### config.mk
export PLATFORM = asap7
export DESIGN_NAME = regfile_op_sequencer
export DESIGN_NICKNAME = d
export VERILOG_FILES = /design/src/rtl/regfile_op_sequencer.sv
export SDC_FILE = /design/constraint.sdc
export NUM_CORES = 1
export LEC_CHECK = 0
export ABC_AREA = 1
export BUFFER_PORTS_ARGS = -buffer_cell BUFx2_ASAP7_75t_R
export CORE_MARGIN = 1.2
export CORE_UTILIZATION = 59
export CORNER = TC
export CTS_BUF_LIST = BUFx8_ASAP7_75t_R
export DETAILED_ROUTE_END_ITERATION = 8
export PLACE_DENSITY_LB_ADDON = 0.05
export SYNTH_ARGS = -nofsm -noshare
export SYNTH_HDL_FRONTEND = slang
export SYNTH_SLANG_ARGS = --single-unit
### constraint.sdc
# times in ps, capacitances in fF
create_clock -name clk -period 400 [get_ports clk]
set_input_delay 40 -clock clk [delete_from_list [all_inputs] [get_ports clk]]
set_output_delay 40 -clock clk [all_outputs]
set_load 5 [all_outputs]
### src/rtl/regfile_op_sequencer.sv
// regfile_op_sequencer
//   Runs one register-file operation at a time through READ, EXEC and WRITE.
//   An operation is accepted in IDLE on a valid/ready handshake. Its operands
//   are read through the two combinational read ports and the ALU result is
//   written back through the single write port. Writes to ZERO_REG and NOPs
//   do not assert the write enable.
//
// Ports
//   clk, rst            clock (rising edge), asynchronous active-high reset
//   op_valid/op_ready   operation handshake
//   op_code/op_src1/op_src2/op_dst/op_imm   operation fields
//   rf_src1/rf_src2     register file read addresses
//   rf_regA/rf_regB     register file read data
//   rf_dst/rf_data/rf_write   register file write port
//   done                one-cycle completion pulse (the WRITE cycle)
//   result/carry/zero   last ALU result and its flags
module regfile_op_sequencer #(
    parameter int unsigned SRCSIZE  = 2,
    parameter int unsigned ZERO_REG = 3
) (
    input  logic               clk,
    input  logic               rst,
    input  logic               op_valid,
    output logic               op_ready,
    input  logic [2:0]         op_code,
    input  logic [SRCSIZE-1:0] op_src1,
    input  logic [SRCSIZE-1:0] op_src2,
    input  logic [SRCSIZE-1:0] op_dst,
    input  logic [7:0]         op_imm,
    output logic [SRCSIZE-1:0] rf_src1,
    output logic [SRCSIZE-1:0] rf_src2,
    input  logic [7:0]         rf_regA,
    input  logic [7:0]         rf_regB,
    output logic [SRCSIZE-1:0] rf_dst,
    output logic [7:0]         rf_data,
    output logic               rf_write,
    output logic               done,
    output logic [7:0]         result,
    output logic               carry,
    output logic               zero
);

    localparam int unsigned DW = 8;

    localparam logic [2:0] OP_ADD = 3'd0;
    localparam logic [2:0] OP_SUB = 3'd1;
    localparam logic [2:0] OP_AND = 3'd2;
    localparam logic [2:0] OP_OR  = 3'd3;
    localparam logic [2:0] OP_XOR = 3'd4;
    localparam logic [2:0] OP_MOV = 3'd5;
    localparam logic [2:0] OP_LDI = 3'd6;
    localparam logic [2:0] OP_NOP = 3'd7;

    typedef enum logic [1:0] {
        IDLE  = 2'd0,
        READ  = 2'd1,
        EXEC  = 2'd2,
        WRITE = 2'd3
    } state_t;

    state_t             state;
    logic [2:0]         code_q;
    logic [SRCSIZE-1:0] src1_q;
    logic [SRCSIZE-1:0] src2_q;
    logic [SRCSIZE-1:0] dst_q;
    logic [DW-1:0]      imm_q;
    logic [DW-1:0]      opa_q;
    logic [DW-1:0]      opb_q;
    logic [DW-1:0]      result_q;
    logic               carry_q;
    logic               zero_q;
    logic               rf_write_q;
    logic               done_q;

    logic [DW-1:0]      alu_res_c;
    logic               alu_carry_c;
    logic [DW:0]        sum_c;
    logic [DW:0]        diff_c;

    // ALU on the latched operands; carry is the 9th sum bit or the borrow
    always_comb begin
        alu_res_c   = '0;
        alu_carry_c = 1'b0;
        sum_c       = {1'b0, opa_q} + {1'b0, opb_q};
        diff_c      = {1'b0, opa_q} - {1'b0, opb_q};
        case (code_q)
            OP_ADD: begin
                alu_res_c   = sum_c[DW-1:0];
                alu_carry_c = sum_c[DW];
            end
            OP_SUB: begin
                alu_res_c   = diff_c[DW-1:0];
                alu_carry_c = diff_c[DW];
            end
            OP_AND:  alu_res_c = opa_q & opb_q;
            OP_OR:   alu_res_c = opa_q | opb_q;
            OP_XOR:  alu_res_c = opa_q ^ opb_q;
            OP_MOV:  alu_res_c = opa_q;
            OP_LDI:  alu_res_c = imm_q;
            default: alu_res_c = result_q;
        endcase
    end

    // Sequencer FSM with registered write enable and completion pulse
    always_ff @(posedge clk or posedge rst) begin
        if (rst) begin
            state      <= IDLE;
            code_q     <= '0;
            src1_q     <= '0;
            src2_q     <= '0;
            dst_q      <= '0;
            imm_q      <= '0;
            opa_q      <= '0;
            opb_q      <= '0;
            result_q   <= '0;
            carry_q    <= 1'b0;
            zero_q     <= 1'b0;
            rf_write_q <= 1'b0;
            done_q     <= 1'b0;
        end else begin
            rf_write_q <= 1'b0;
            done_q     <= 1'b0;
            case (state)
                IDLE: begin
                    if (op_valid) begin
                        code_q <= op_code;
                        src1_q <= op_src1;
                        src2_q <= op_src2;
                        dst_q  <= op_dst;
                        imm_q  <= op_imm;
                        state  <= READ;
                    end
                end
                READ: begin
                    opa_q <= rf_regA;
                    opb_q <= rf_regB;
                    state <= EXEC;
                end
                EXEC: begin
                    // NOP leaves result and flags untouched
                    if (code_q != OP_NOP) begin
                        result_q <= alu_res_c;
                        carry_q  <= alu_carry_c;
                        zero_q   <= (alu_res_c == '0);
                    end
                    rf_write_q <= (code_q != OP_NOP) &&
                                  (dst_q != SRCSIZE'(ZERO_REG));
                    done_q     <= 1'b1;
                    state      <= WRITE;
                end
                WRITE: begin
                    state <= IDLE;
                end
                default: begin
                    state <= IDLE;
                end
            endcase
        end
    end

    assign op_ready = (state == IDLE) && !rst;
    assign rf_src1  = src1_q;
    assign rf_src2  = src2_q;
    assign rf_dst   = dst_q;
    assign rf_data  = result_q;
    assign rf_write = rf_write_q;
    assign done     = done_q;
    assign result   = result_q;
    assign carry    = carry_q;
    assign zero     = zero_q;

endmodule

==> impl_results.md, run 1 <==
- Post-Synthesis Cells: 407
- Drt initial violations: 64
- Initial Util: 60.4%
- Final RePlAce weighted congestion: 0.594
- Crit path top cell by count: NOR2x1
- DR vias: 3527
- P_sw: 0.000665 W
- Buffers on Ports: 62
- WHS Endpoint: code_q[0]
- Largest net degree at the start of global routing: 48
- Mapped Area: 51.5 µm²
- Sequential fraction of the synthesis area: 34.6%
- Final period utilization: 91.8%
- RSZ-0062 raised after global routing: no
- TritonRoute pass-1 iters: 4
- Critical-path maximum fanout: 4
- Fillers: 511
- GRT overflow: 0
- Worst hold start: op_code[0]
- Max_cap viols: 0
- Root Buffer: BUFx8
- Nets: 548
- Design area: 60.0 µm²
- Fraction of layout cells with a size suffix above 1: 26.1%
- Leak: 39.0 nW
- Number of routed nets with antenna violations: 0
- Worst VDD drop: 0.00523 V
- DRC errors left: 0
- Worst Path Arrival: 412 ps
- Vias in the first global route: 3314
- Post-synthesis to final-layout area growth: 16.5%
- Worst hold path class: in -> reg
- Required @ worst endpoint: 445 ps
- Startpoint types: flip-flop
- Seq pwr share: 24.6%
- Number of cells on the worst reg-to-reg path: 14
- Reg-to-reg endpoint: zero
- GRT Util Overall: 8.53%
- Die H: 11.7 µm
- Worst setup path category: reg -> reg
- Leading cell types in the layout, fill and taps excluded: 63 x NOR2x1, 62 x BUFx2, 56 x INVx1
- Detailed Place HPWL: 764 µm
- Largest stage delay on the critical path: 76 ps
- Critical Path Stages: 14
- Die width: 11.7 µm
- Max clock buf depth: 2
- Setup bufs post-CTS: 0
- IO Pins: 63
- Wirelength, routed: 936 µm
- R2R Setup Slk: 33 ps
- Buf/Inv on CP: 2
- #FFs+latches synth: 47
- Clk Latency, worst-skew pair: 50 ps
- Worst Setup End Kind: flip-flop
- Hold-fix buffers, CTS: 0
- Clk slew on worst S/H paths: 19 ps
- Area after DPL: 58.9 µm²
- Die ar.: 138 µm²
- Clock skew: 2.71 ps
- Routed WL per cell: 1.62 µm
- CTS resizes: 0
- Power per Cell Area: 21600 nW/µm²
- Max_slew headroom: 46.0%
- Status: finished clean
- Max Fclk: 2.72 GHz
- Combinational power share: 67.8%
- Leading cell type in the layout, fill and taps excluded: NOR2x1
- Count of final hold-check violations: 0
- Max Slew Vio Count: 0
- Min cycle time layout: 367 ps
- Syn. warnings: 1
- Sw frac: 51.3%
- Worst R2R Start: opb_q[0]
- Hold path depth: 2
- Total CTS buffers: 5
- Post-synthesis cell type count: 34
- N_diodes: 0
- Via/cell ratio: 6.10
- Clock Power Share: 7.7%
- H-tree levels: 2
- Crit path max-delay cell type: DFFASRHQNx1
- Row count: 34
- Clk sink count: 47
- Avg Inst Size Synth: 0.127 µm²
- P_int: 0.000631 W
- Critical-path cell list: NOR2x1 -> INVx1 -> FAx1 -> FAx1 -> INVx1 -> NAND2x1 -> NAND2x1 -> NOR2x1 -> NAND3x1 -> NOR2x1 -> NAND2x1 -> NOR2x1 -> NAND3x1 -> OAI21x1
- Setup_tns: 0 ps
- Worst-margin pin slew: 173 ps
- First-pass GRT wire length: 1520 µm
- Setup-failing EPs final: 0
- Core ar.: 85.3 µm²
- TritonCTS clock tree: built
- Cell family with most CP delay: simple AND/OR/NAND/NOR gates
state kept, by name, indices dropped and copies added (netlist names):
name,cells
result,8
code_q,3
rf_write,1
done,1
imm_q,8
opb_q,8
rf_src1,2
zero,1
state,2
rf_src2,2
carry,1
opa_q,8
rf_dst,2
worst max-delay path by stage:
stage	from	end	slack, ps
3_3_place_gp	opb_q[0]	zero	41
2_1_floorplan	opb_q[0]	zero	52
5_1_grt	opb_q[0]	zero	14
3_5_place_dp	opb_q[0]	zero	33
4_1_cts	opb_q[0]	zero	31
6_report	opb_q[0]	zero	33
metrics by stage:
stage                     setup slack, ps  power (W)  hold WS, ps  instances  util, %
after floorplan                      52.1    0.00111         47.9        453        -
after global placement               40.6    0.00119         57.2        570     69.0
after detailed placement             32.6    0.00120         57.1        570     69.0
after CTS                            31.4    0.00130         8.40        578     70.4
after global routing                 14.1    0.00135         6.61        578     70.4
final                                32.9    0.00130         8.68        578     70.4
final cells by class:
class,instances,area [µm²],share of cell area (%)
Tap cell,68,1.98,3.30
Sequential cell,47,17.8,29.7
Timing Repair Buffer,71,5.31,8.84
Tie cell,47,2.06,3.42
Clock inverter,3,0.292,0.486
Clock buffer,5,0.875,1.46
Inverter,65,3.02,5.03
Multi-Input combinational cell,272,28.7,47.8
power by group through the flow:
stage	Sequential, W	Clock [W]	Combinational (W)
2_1_floorplan	0.000301	0	0.000805
3_3_place_gp	0.000321	0	0.000869
3_5_place_dp	0.000323	0	0.000879
4_1_cts	0.000319	0.000101	0.000881
5_1_grt	0.000324	0.000105	0.000924
6_report	0.000318	0.0000993	0.000879
layer usage:
| metal | track usage (%) | wire [µm] | up-vias |
|---|---|---|---|
| M7 | 0 | 0 | - |
| M6 | 0 | 0 | 0 |
| M5 | 2.22 | 35 | 0 |
| M4 | 2.82 | 92 | 35 |
| M3 | 16.9 | 445 | 160 |
| M2 | 19.8 | 363 | 1904 |
| M1 | - | - | 1428 |
cells by family (layout without fill, tap and decap cells):
group / count (synthesis) / count (layout) / synth area share [%]
simple gates: 162 / 162 / 31.3
compound gates: 97 / 97 / 20.0
buf+inv: 87 / 144 / 9.65
flops: 47 / 47 / 34.6
xor+xnor: 10 / 10 / 3.11
fa+ha+maj: 3 / 3 / 1.19
other cells: 1 / 47 / 0.0849
cell usage after synthesis, drive strengths merged:
| cell | n | area, µm² |
|---|---|---|
| NOR2 | 69 | 6.39 |
| INV | 65 | 3.00 |
| DFFASRHQN | 47 | 17.8 |
| NAND2 | 46 | 4.32 |
| AO21 | 42 | 3.67 |
| BUF | 22 | 1.97 |
| AOI21 | 19 | 2.22 |
| AND3 | 15 | 1.31 |
| OAI21 | 14 | 1.63 |
| NAND3 | 12 | 1.92 |
| AND2 | 11 | 0.962 |
| OA21 | 9 | 0.919 |
| XOR2 | 8 | 1.28 |
| AOI22 | 6 | 0.875 |
| NOR3 | 6 | 0.962 |
| FA | 3 | 0.612 |
| OAI22 | 3 | 0.437 |
| OR2 | 2 | 0.175 |
| XNOR2 | 2 | 0.321 |
| AND4 | 1 | 0.102 |
| AO22 | 1 | 0.131 |
| AOI211 | 1 | 0.175 |
| OA211 | 1 | 0.117 |
| OA22 | 1 | 0.146 |
| TIEHI | 1 | 0.0437 |
worst reg2reg max path, delay by kind of cell (launching register included):
kind | cells | stage delay [ps]
compound gates | 1 | 11
fa+ha+maj | 2 | 93
buf+inv | 2 | 36
flops | 1 | 76
simple gates | 9 | 147
Power figures use the tool's default switching activity.
==> run 2, diff against run 1 <==
CELL_PAD_IN_SITES_DETAIL_PLACEMENT = 1   (was default)
CELL_PAD_IN_SITES_GLOBAL_PLACEMENT = 1   (was default)
CORE_UTILIZATION = 46   (was 59)
==> impl_results.md, run 2 (same netlist as run 1, synthesis figures left out) <==
- Worst Setup End Kind: flip-flop
- Status: finished clean
- Startpoint types: flip-flop
- Combinational power share: 67.9% (about the same)
- GRT Util Overall: 7.91% (-0.62 points)
- Clock Power Share: 7.7% (about the same)
- Buffers on Ports: 62 (unchanged)
- Worst setup path category: reg -> reg
- Fillers: 842 (+65%)
- Seq pwr share: 24.4% (-0.2 points)
- Clock skew: 3.38 ps (+0.673 ps)
- Vias in the first global route: 3555 (+7.3%)
- Min cycle time layout: 368 ps (+0.532 ps)
- Clk slew on worst S/H paths: 20 ps (about the same)
- Worst VDD drop: 0.00641 V (+23%)
- Initial Util: 47.7% (-13 points)
- Die width: 13.0 µm (+11%)
- Largest net degree at the start of global routing: 48 (unchanged)
- Power per Cell Area: 21600 nW/µm² (about the same)
- Routed WL per cell: 1.78 µm (+9.8%)
- IO Pins: 63 (unchanged)
- Critical-path maximum fanout: 4 (unchanged)
- Via/cell ratio: 6.08 (-0.41%)
- Detailed Place HPWL: 868 µm (+14%)
- Clk sink count: 47 (unchanged)
- Worst Path Arrival: 412 ps (about the same)
- Die H: 13.0 µm (+11%)
- Final period utilization: 91.9% (+0.13 points)
- Root Buffer: BUFx8
- Number of routed nets with antenna violations: 0 (unchanged)
- Setup-failing EPs final: 0 (unchanged)
- Dpl ws: 32.3 ps (-0.323 ps)
- First-pass GRT wire length: 1710 µm (+12%)
- CTS resizes: 0 (unchanged)
- TritonCTS clock tree: built
- Fraction of layout cells with a size suffix above 1: 26.1% (unchanged)
- Wirelength, routed: 1040 µm (+11%)
- Setup_tns: 0 ps (unchanged)
- DRC errors left: 0 (unchanged)
- Sw frac: 51.5% (+0.21 points)
- Setup bufs post-CTS: 0 (unchanged)
- DR vias: 3561 (+0.96%)
- Max Fclk: 2.72 GHz (-0.14%)
- Leading cell type in the layout, fill and taps excluded: NOR2x1
- Max clock buf depth: 2 (unchanged)
- Post-synthesis to final-layout area growth: 17.0%
- GRT overflow: 0 (unchanged)
- N_diodes: 0 (unchanged)
- Max Slew Vio Count: 0 (unchanged)
- Total CTS buffers: 5 (unchanged)
- Die ar.: 169 µm² (+22%)
- Final Power: 0.00130 W (+0.44%)
- Max_cap viols: 0 (unchanged)
- FF+latch area: 17.8 µm² (unchanged)
- Required @ worst endpoint: 445 ps (about the same)
- Final RePlAce weighted congestion: 0.589 (-0.98%)
- Worst-margin pin slew: 175 ps (+2.58 ps)
- Core ar.: 108 µm² (+27%)
- Nets: 548 (unchanged)
- Final setup margin: 32.4 ps (-0.532 ps)
- Worst hold path class: in -> reg
- P_sw: 0.000671 W (+0.86%)
- Drt initial violations: 76 (+19%)
- Hold-fix buffers, CTS: 0 (unchanged)
- RSZ-0062 raised after global routing: no
- Leading cell types in the layout, fill and taps excluded: 63 x NOR2x1, 62 x BUFx2, 56 x INVx1
- P_int: 0.000631 W (about the same)
- Clk Latency, worst-skew pair: 50 ps (about the same)
- Max_slew headroom: 45.2% (-0.81 points)
- Row count: 38 (+12%)
- TritonRoute pass-1 iters: 3 (-1)
- Leak: 39.0 nW (unchanged)
- Multi-input logic area: 28.7 µm² (unchanged)
- R2R Setup Slk: 32 ps (about the same)
- Count of final hold-check violations: 0 (unchanged)
- H-tree levels: 2 (unchanged)
==> run 2: cell counts in the layout (fill, tap and decap cells not counted) <==
Identical to the previous run, type by type.
==> run 2: power by group through the flow <==
stage	clock (W)	combinational (W)	sequential, W
finish	0.0000999	0.000884	0.000318
global route	0.000106	0.000933	0.000325
CTS	0.000102	0.000890	0.000320
detailed placement	0	0.000888	0.000323
global placement	0	0.000878	0.000321
floorplan	0	0.000805	0.000301
==> run 2: critical path, stage by stage, from the launching register on <==
cell and delay (ps):
DFFASRHQNx1 75, NOR2x1 23, INVx1 19, FAx1 39, FAx1 53, INVx1 17
NAND2x1 11, NAND2x1 18, NOR2x1 14, NAND3x1 19, NOR2x1 17, NAND2x1 14
NOR2x1 14, NAND3x1 16, OAI21x1 12
==> run 2: worst paths after layout <==
kind | cells past startpoint | end | from
worst min-delay path | 2 | rf_src1[0] | op_src1[0]
min in group asynchronous | 3 | state[1] | rst
worst max register to register | 14 | zero | opb_q[0]
worst max-delay path | 14 | zero | opb_q[0]
max in group asynchronous | 3 | opa_q[6] | rst
worst min register to register | 1 | result[7] | result[7]
==> run 2: area by class of cell <==
cell class | count | area share (%)
clock buffers | 5 | 1.45
clock inverters | 3 | 0.484
inverters | 65 | 5.01
multi-input cells | 272 | 47.6
flip-flops and latches | 47 | 29.6
well taps | 76 | 3.68
tie cells | 47 | 3.41
repair buffers | 71 | 8.81
==> run 2: routing by layer <==
metal  global-route usage (%)  routed length [µm]  vias to the layer above  share of wire, %
M1                          -                   -                     1429                 -
M2                       18.3                 432                     1962                41
M3                       15.6                 498                      141                48
M4                       2.53                  78                       29               7.5
M5                       2.18                  32                        0               3.1
M6                          0                   0                        0                 0
M7                          0                   0                        -                 0
==> run 2: stage by stage <==
stage / std cells / utilization (%) / cell area [µm²] / hold WS [ps]
after global routing: 586 / 55.8 / 60.3 / 5.76
final: 586 / 55.8 / 60.3 / 7.93
after global placement: 578 / 54.7 / 59.1 / 57.3
after detailed placement: 578 / 54.7 / 59.1 / 58.3
after floorplan: 453 / - / 53.5 / 47.9
after CTS: 586 / 55.8 / 60.3 / 7.54
==> run 3, diff against run 2 <==
CORE_UTILIZATION = 50   (was 46)
clock period = 456 ps   (was 400 ps; I/O delays follow)
==> impl_results.md, run 3 (same netlist as run 1, synthesis figures left out) <==
- Seq pwr share: 25.0% (+0.6 points)
- Setup bufs post-CTS: 0 (unchanged)
- Status: finished clean
- Row count: 37 (-2.6%)
- IO Pins: 63 (unchanged)
- H-tree levels: 2 (unchanged)
- Setup-failing EPs final: 0 (unchanged)
- Die ar.: 157 µm² (-6.6%)
- Worst-margin pin slew: 173 ps (-2.32 ps)
- Total CTS buffers: 5 (unchanged)
- Drt initial violations: 60 (-21%)
- Required @ worst endpoint: 501 ps (+56 ps)
- Max_slew headroom: 45.9% (+0.72 points)
- Number of routed nets with antenna violations: 0 (unchanged)
- Clock skew: 3.27 ps (-0.110 ps)
- Final Power: 0.00114 W (-13%)
- First-pass GRT wire length: 1770 µm (+3.7%)
- Worst Path Arrival: 414 ps (about the same)
- Final period utilization: 80.9% (-11 points)
- P_int: 0.000548 W (-13%)
- TritonCTS clock tree: built
- Clk slew on worst S/H paths: 20 ps (about the same)
- Detailed Place HPWL: 865 µm (-0.37%)
- N_diodes: 0 (unchanged)
- Worst hold path class: in -> reg
- DRC errors left: 0 (unchanged)
- Wirelength, routed: 1050 µm (+1.1%)
- Leak: 38.6 nW (-1.2%)
- Critical-path maximum fanout: 4 (unchanged)
- Combinational power share: 67.3% (-0.6 points)
- Sw frac: 51.9% (+0.36 points)
- P_sw: 0.000590 W (-12%)
- DR vias: 3612 (+1.4%)
- Clk sink count: 47 (unchanged)
- Final setup margin: 87.1 ps (+54.6 ps)
- Fraction of layout cells with a size suffix above 1: 25.5% (-0.58 points)
- Min cycle time layout: 369 ps (+1.36 ps)
- Clock Power Share: 7.7% (about the same)
- Setup_tns: 0 ps (unchanged)
- RSZ-0062 raised after global routing: no
- Fillers: 804 (-4.5%)
- Worst VDD drop: 0.00582 V (-9.1%)
- Vias in the first global route: 3689 (+3.8%)
- Via/cell ratio: 6.23 (+2.5%)
- Die H: 12.5 µm (-3.3%)
- Buffers on Ports: 62 (unchanged)
- Leading cell types in the layout, fill and taps excluded: 63 x NOR2x1, 62 x BUFx2, 56 x INVx1
- Post-synthesis to final-layout area growth: 16.2%
- Max Fclk: 2.71 GHz (-0.37%)
- Hold-fix buffers, CTS: 0 (unchanged)
- Largest net degree at the start of global routing: 48 (unchanged)
- Routed WL per cell: 1.82 µm (+2.1%)
- Worst Setup End Kind: flip-flop
- Core ar.: 101 µm² (-6.6%)
- Worst setup path category: reg -> reg
- Leading cell type in the layout, fill and taps excluded: NOR2x1
- Max Slew Vio Count: 0 (unchanged)
- Power per Cell Area: 19000 nW/µm² (-12%)
- Dpl ws: 87.9 ps (+55.6 ps)
- Nets: 544 (-0.73%)
- GRT overflow: 0 (unchanged)
- GRT Util Overall: 8.40% (+0.49 points)
- Clk Latency, worst-skew pair: 50 ps (about the same)
- Root Buffer: BUFx8
- CTS resizes: 0 (unchanged)
- Die width: 12.5 µm (-3.3%)
- Startpoint types: flip-flop
- Count of final hold-check violations: 0 (unchanged)
- Max clock buf depth: 2 (unchanged)
- TritonRoute pass-1 iters: 2 (-1)
- Final RePlAce weighted congestion: 0.568 (-3.6%)
- Initial Util: 51.1% (+3.4 points)
- Max_cap viols: 0 (unchanged)
[run 3: changes by cell type in the layout (fill, tap and decap cells not counted)]
cell and delta:
BUFx3 -4
[run 3: final cells by class]
| type | instances | area (µm²) | share of cell area, % |
|---|---|---|---|
| well taps | 74 | 2.16 | 3.61 |
| clock buffers | 5 | 0.875 | 1.46 |
| clock inverters | 3 | 0.292 | 0.487 |
| repair buffers | 67 | 4.96 | 8.28 |
| tie cells | 47 | 2.06 | 3.43 |
| multi-input cells | 272 | 28.7 | 47.9 |
| flip-flops and latches | 47 | 17.8 | 29.8 |
| inverters | 65 | 3.02 | 5.04 |
[run 3: worst max-delay path, stage by stage (launching register included)]
cell and delay, ps:
DFFASRHQNx1 76, NOR2x1 24, INVx1 19, FAx1 39, FAx1 55, INVx1 17, NAND2x1 11, NAND2x1 18
NOR2x1 14, NAND3x1 18, NOR2x1 17, NAND2x1 14, NOR2x1 14, NAND3x1 16, OAI21x1 12
[run 3: per-stage QoR]
| stage | instances | area [µm²] | hold slack, ps | util (%) |
|---|---|---|---|---|
| floorplan | 453 | 53.5 | 53.5 | - |
| global placement | 572 | 58.7 | 57.3 | 58.2 |
| detailed placement | 572 | 58.7 | 58.1 | 58.2 |
| CTS | 580 | 59.9 | 13.5 | 59.3 |
| global route | 580 | 59.9 | 11.5 | 59.3 |
| finish | 580 | 59.9 | 13.9 | 59.3 |
[run 3: metal layers]
metal	global-route usage (%)	vias to the layer above	routed length [µm]
M1	-	1420	-
M2	18.6	2005	428
M3	17.0	149	513
M4	2.67	38	74
M5	2.62	0	37
M6	0	0	0
M7	0	-	0
[run 3: worst paths after layout]
kind	startpoint	to	slack, ps	cells past startpoint
hold reg to reg	result[7]	result[7]	57	1
min in group asynchronous	rst	rf_src2[0]	35	3
max in group asynchronous	rst	opa_q[7]	378	3
setup / recovery	opb_q[0]	zero	87	14
hold / removal	op_src1[0]	rf_src1[0]	14	2
setup reg to reg	opb_q[0]	zero	87	14
[run 3: power groups by stage]
| stage | Combinational, W | Clock [W] | Sequential (W) |
|---|---|---|---|
| floorplan | 0.000706 | 0 | 0.000264 |
| global placement | 0.000755 | 0 | 0.000287 |
| detailed placement | 0.000768 | 0 | 0.000289 |
| CTS | 0.000769 | 0.0000887 | 0.000286 |
| global route | 0.000805 | 0.0000924 | 0.000291 |
| finish | 0.000766 | 0.0000874 | 0.000285 |
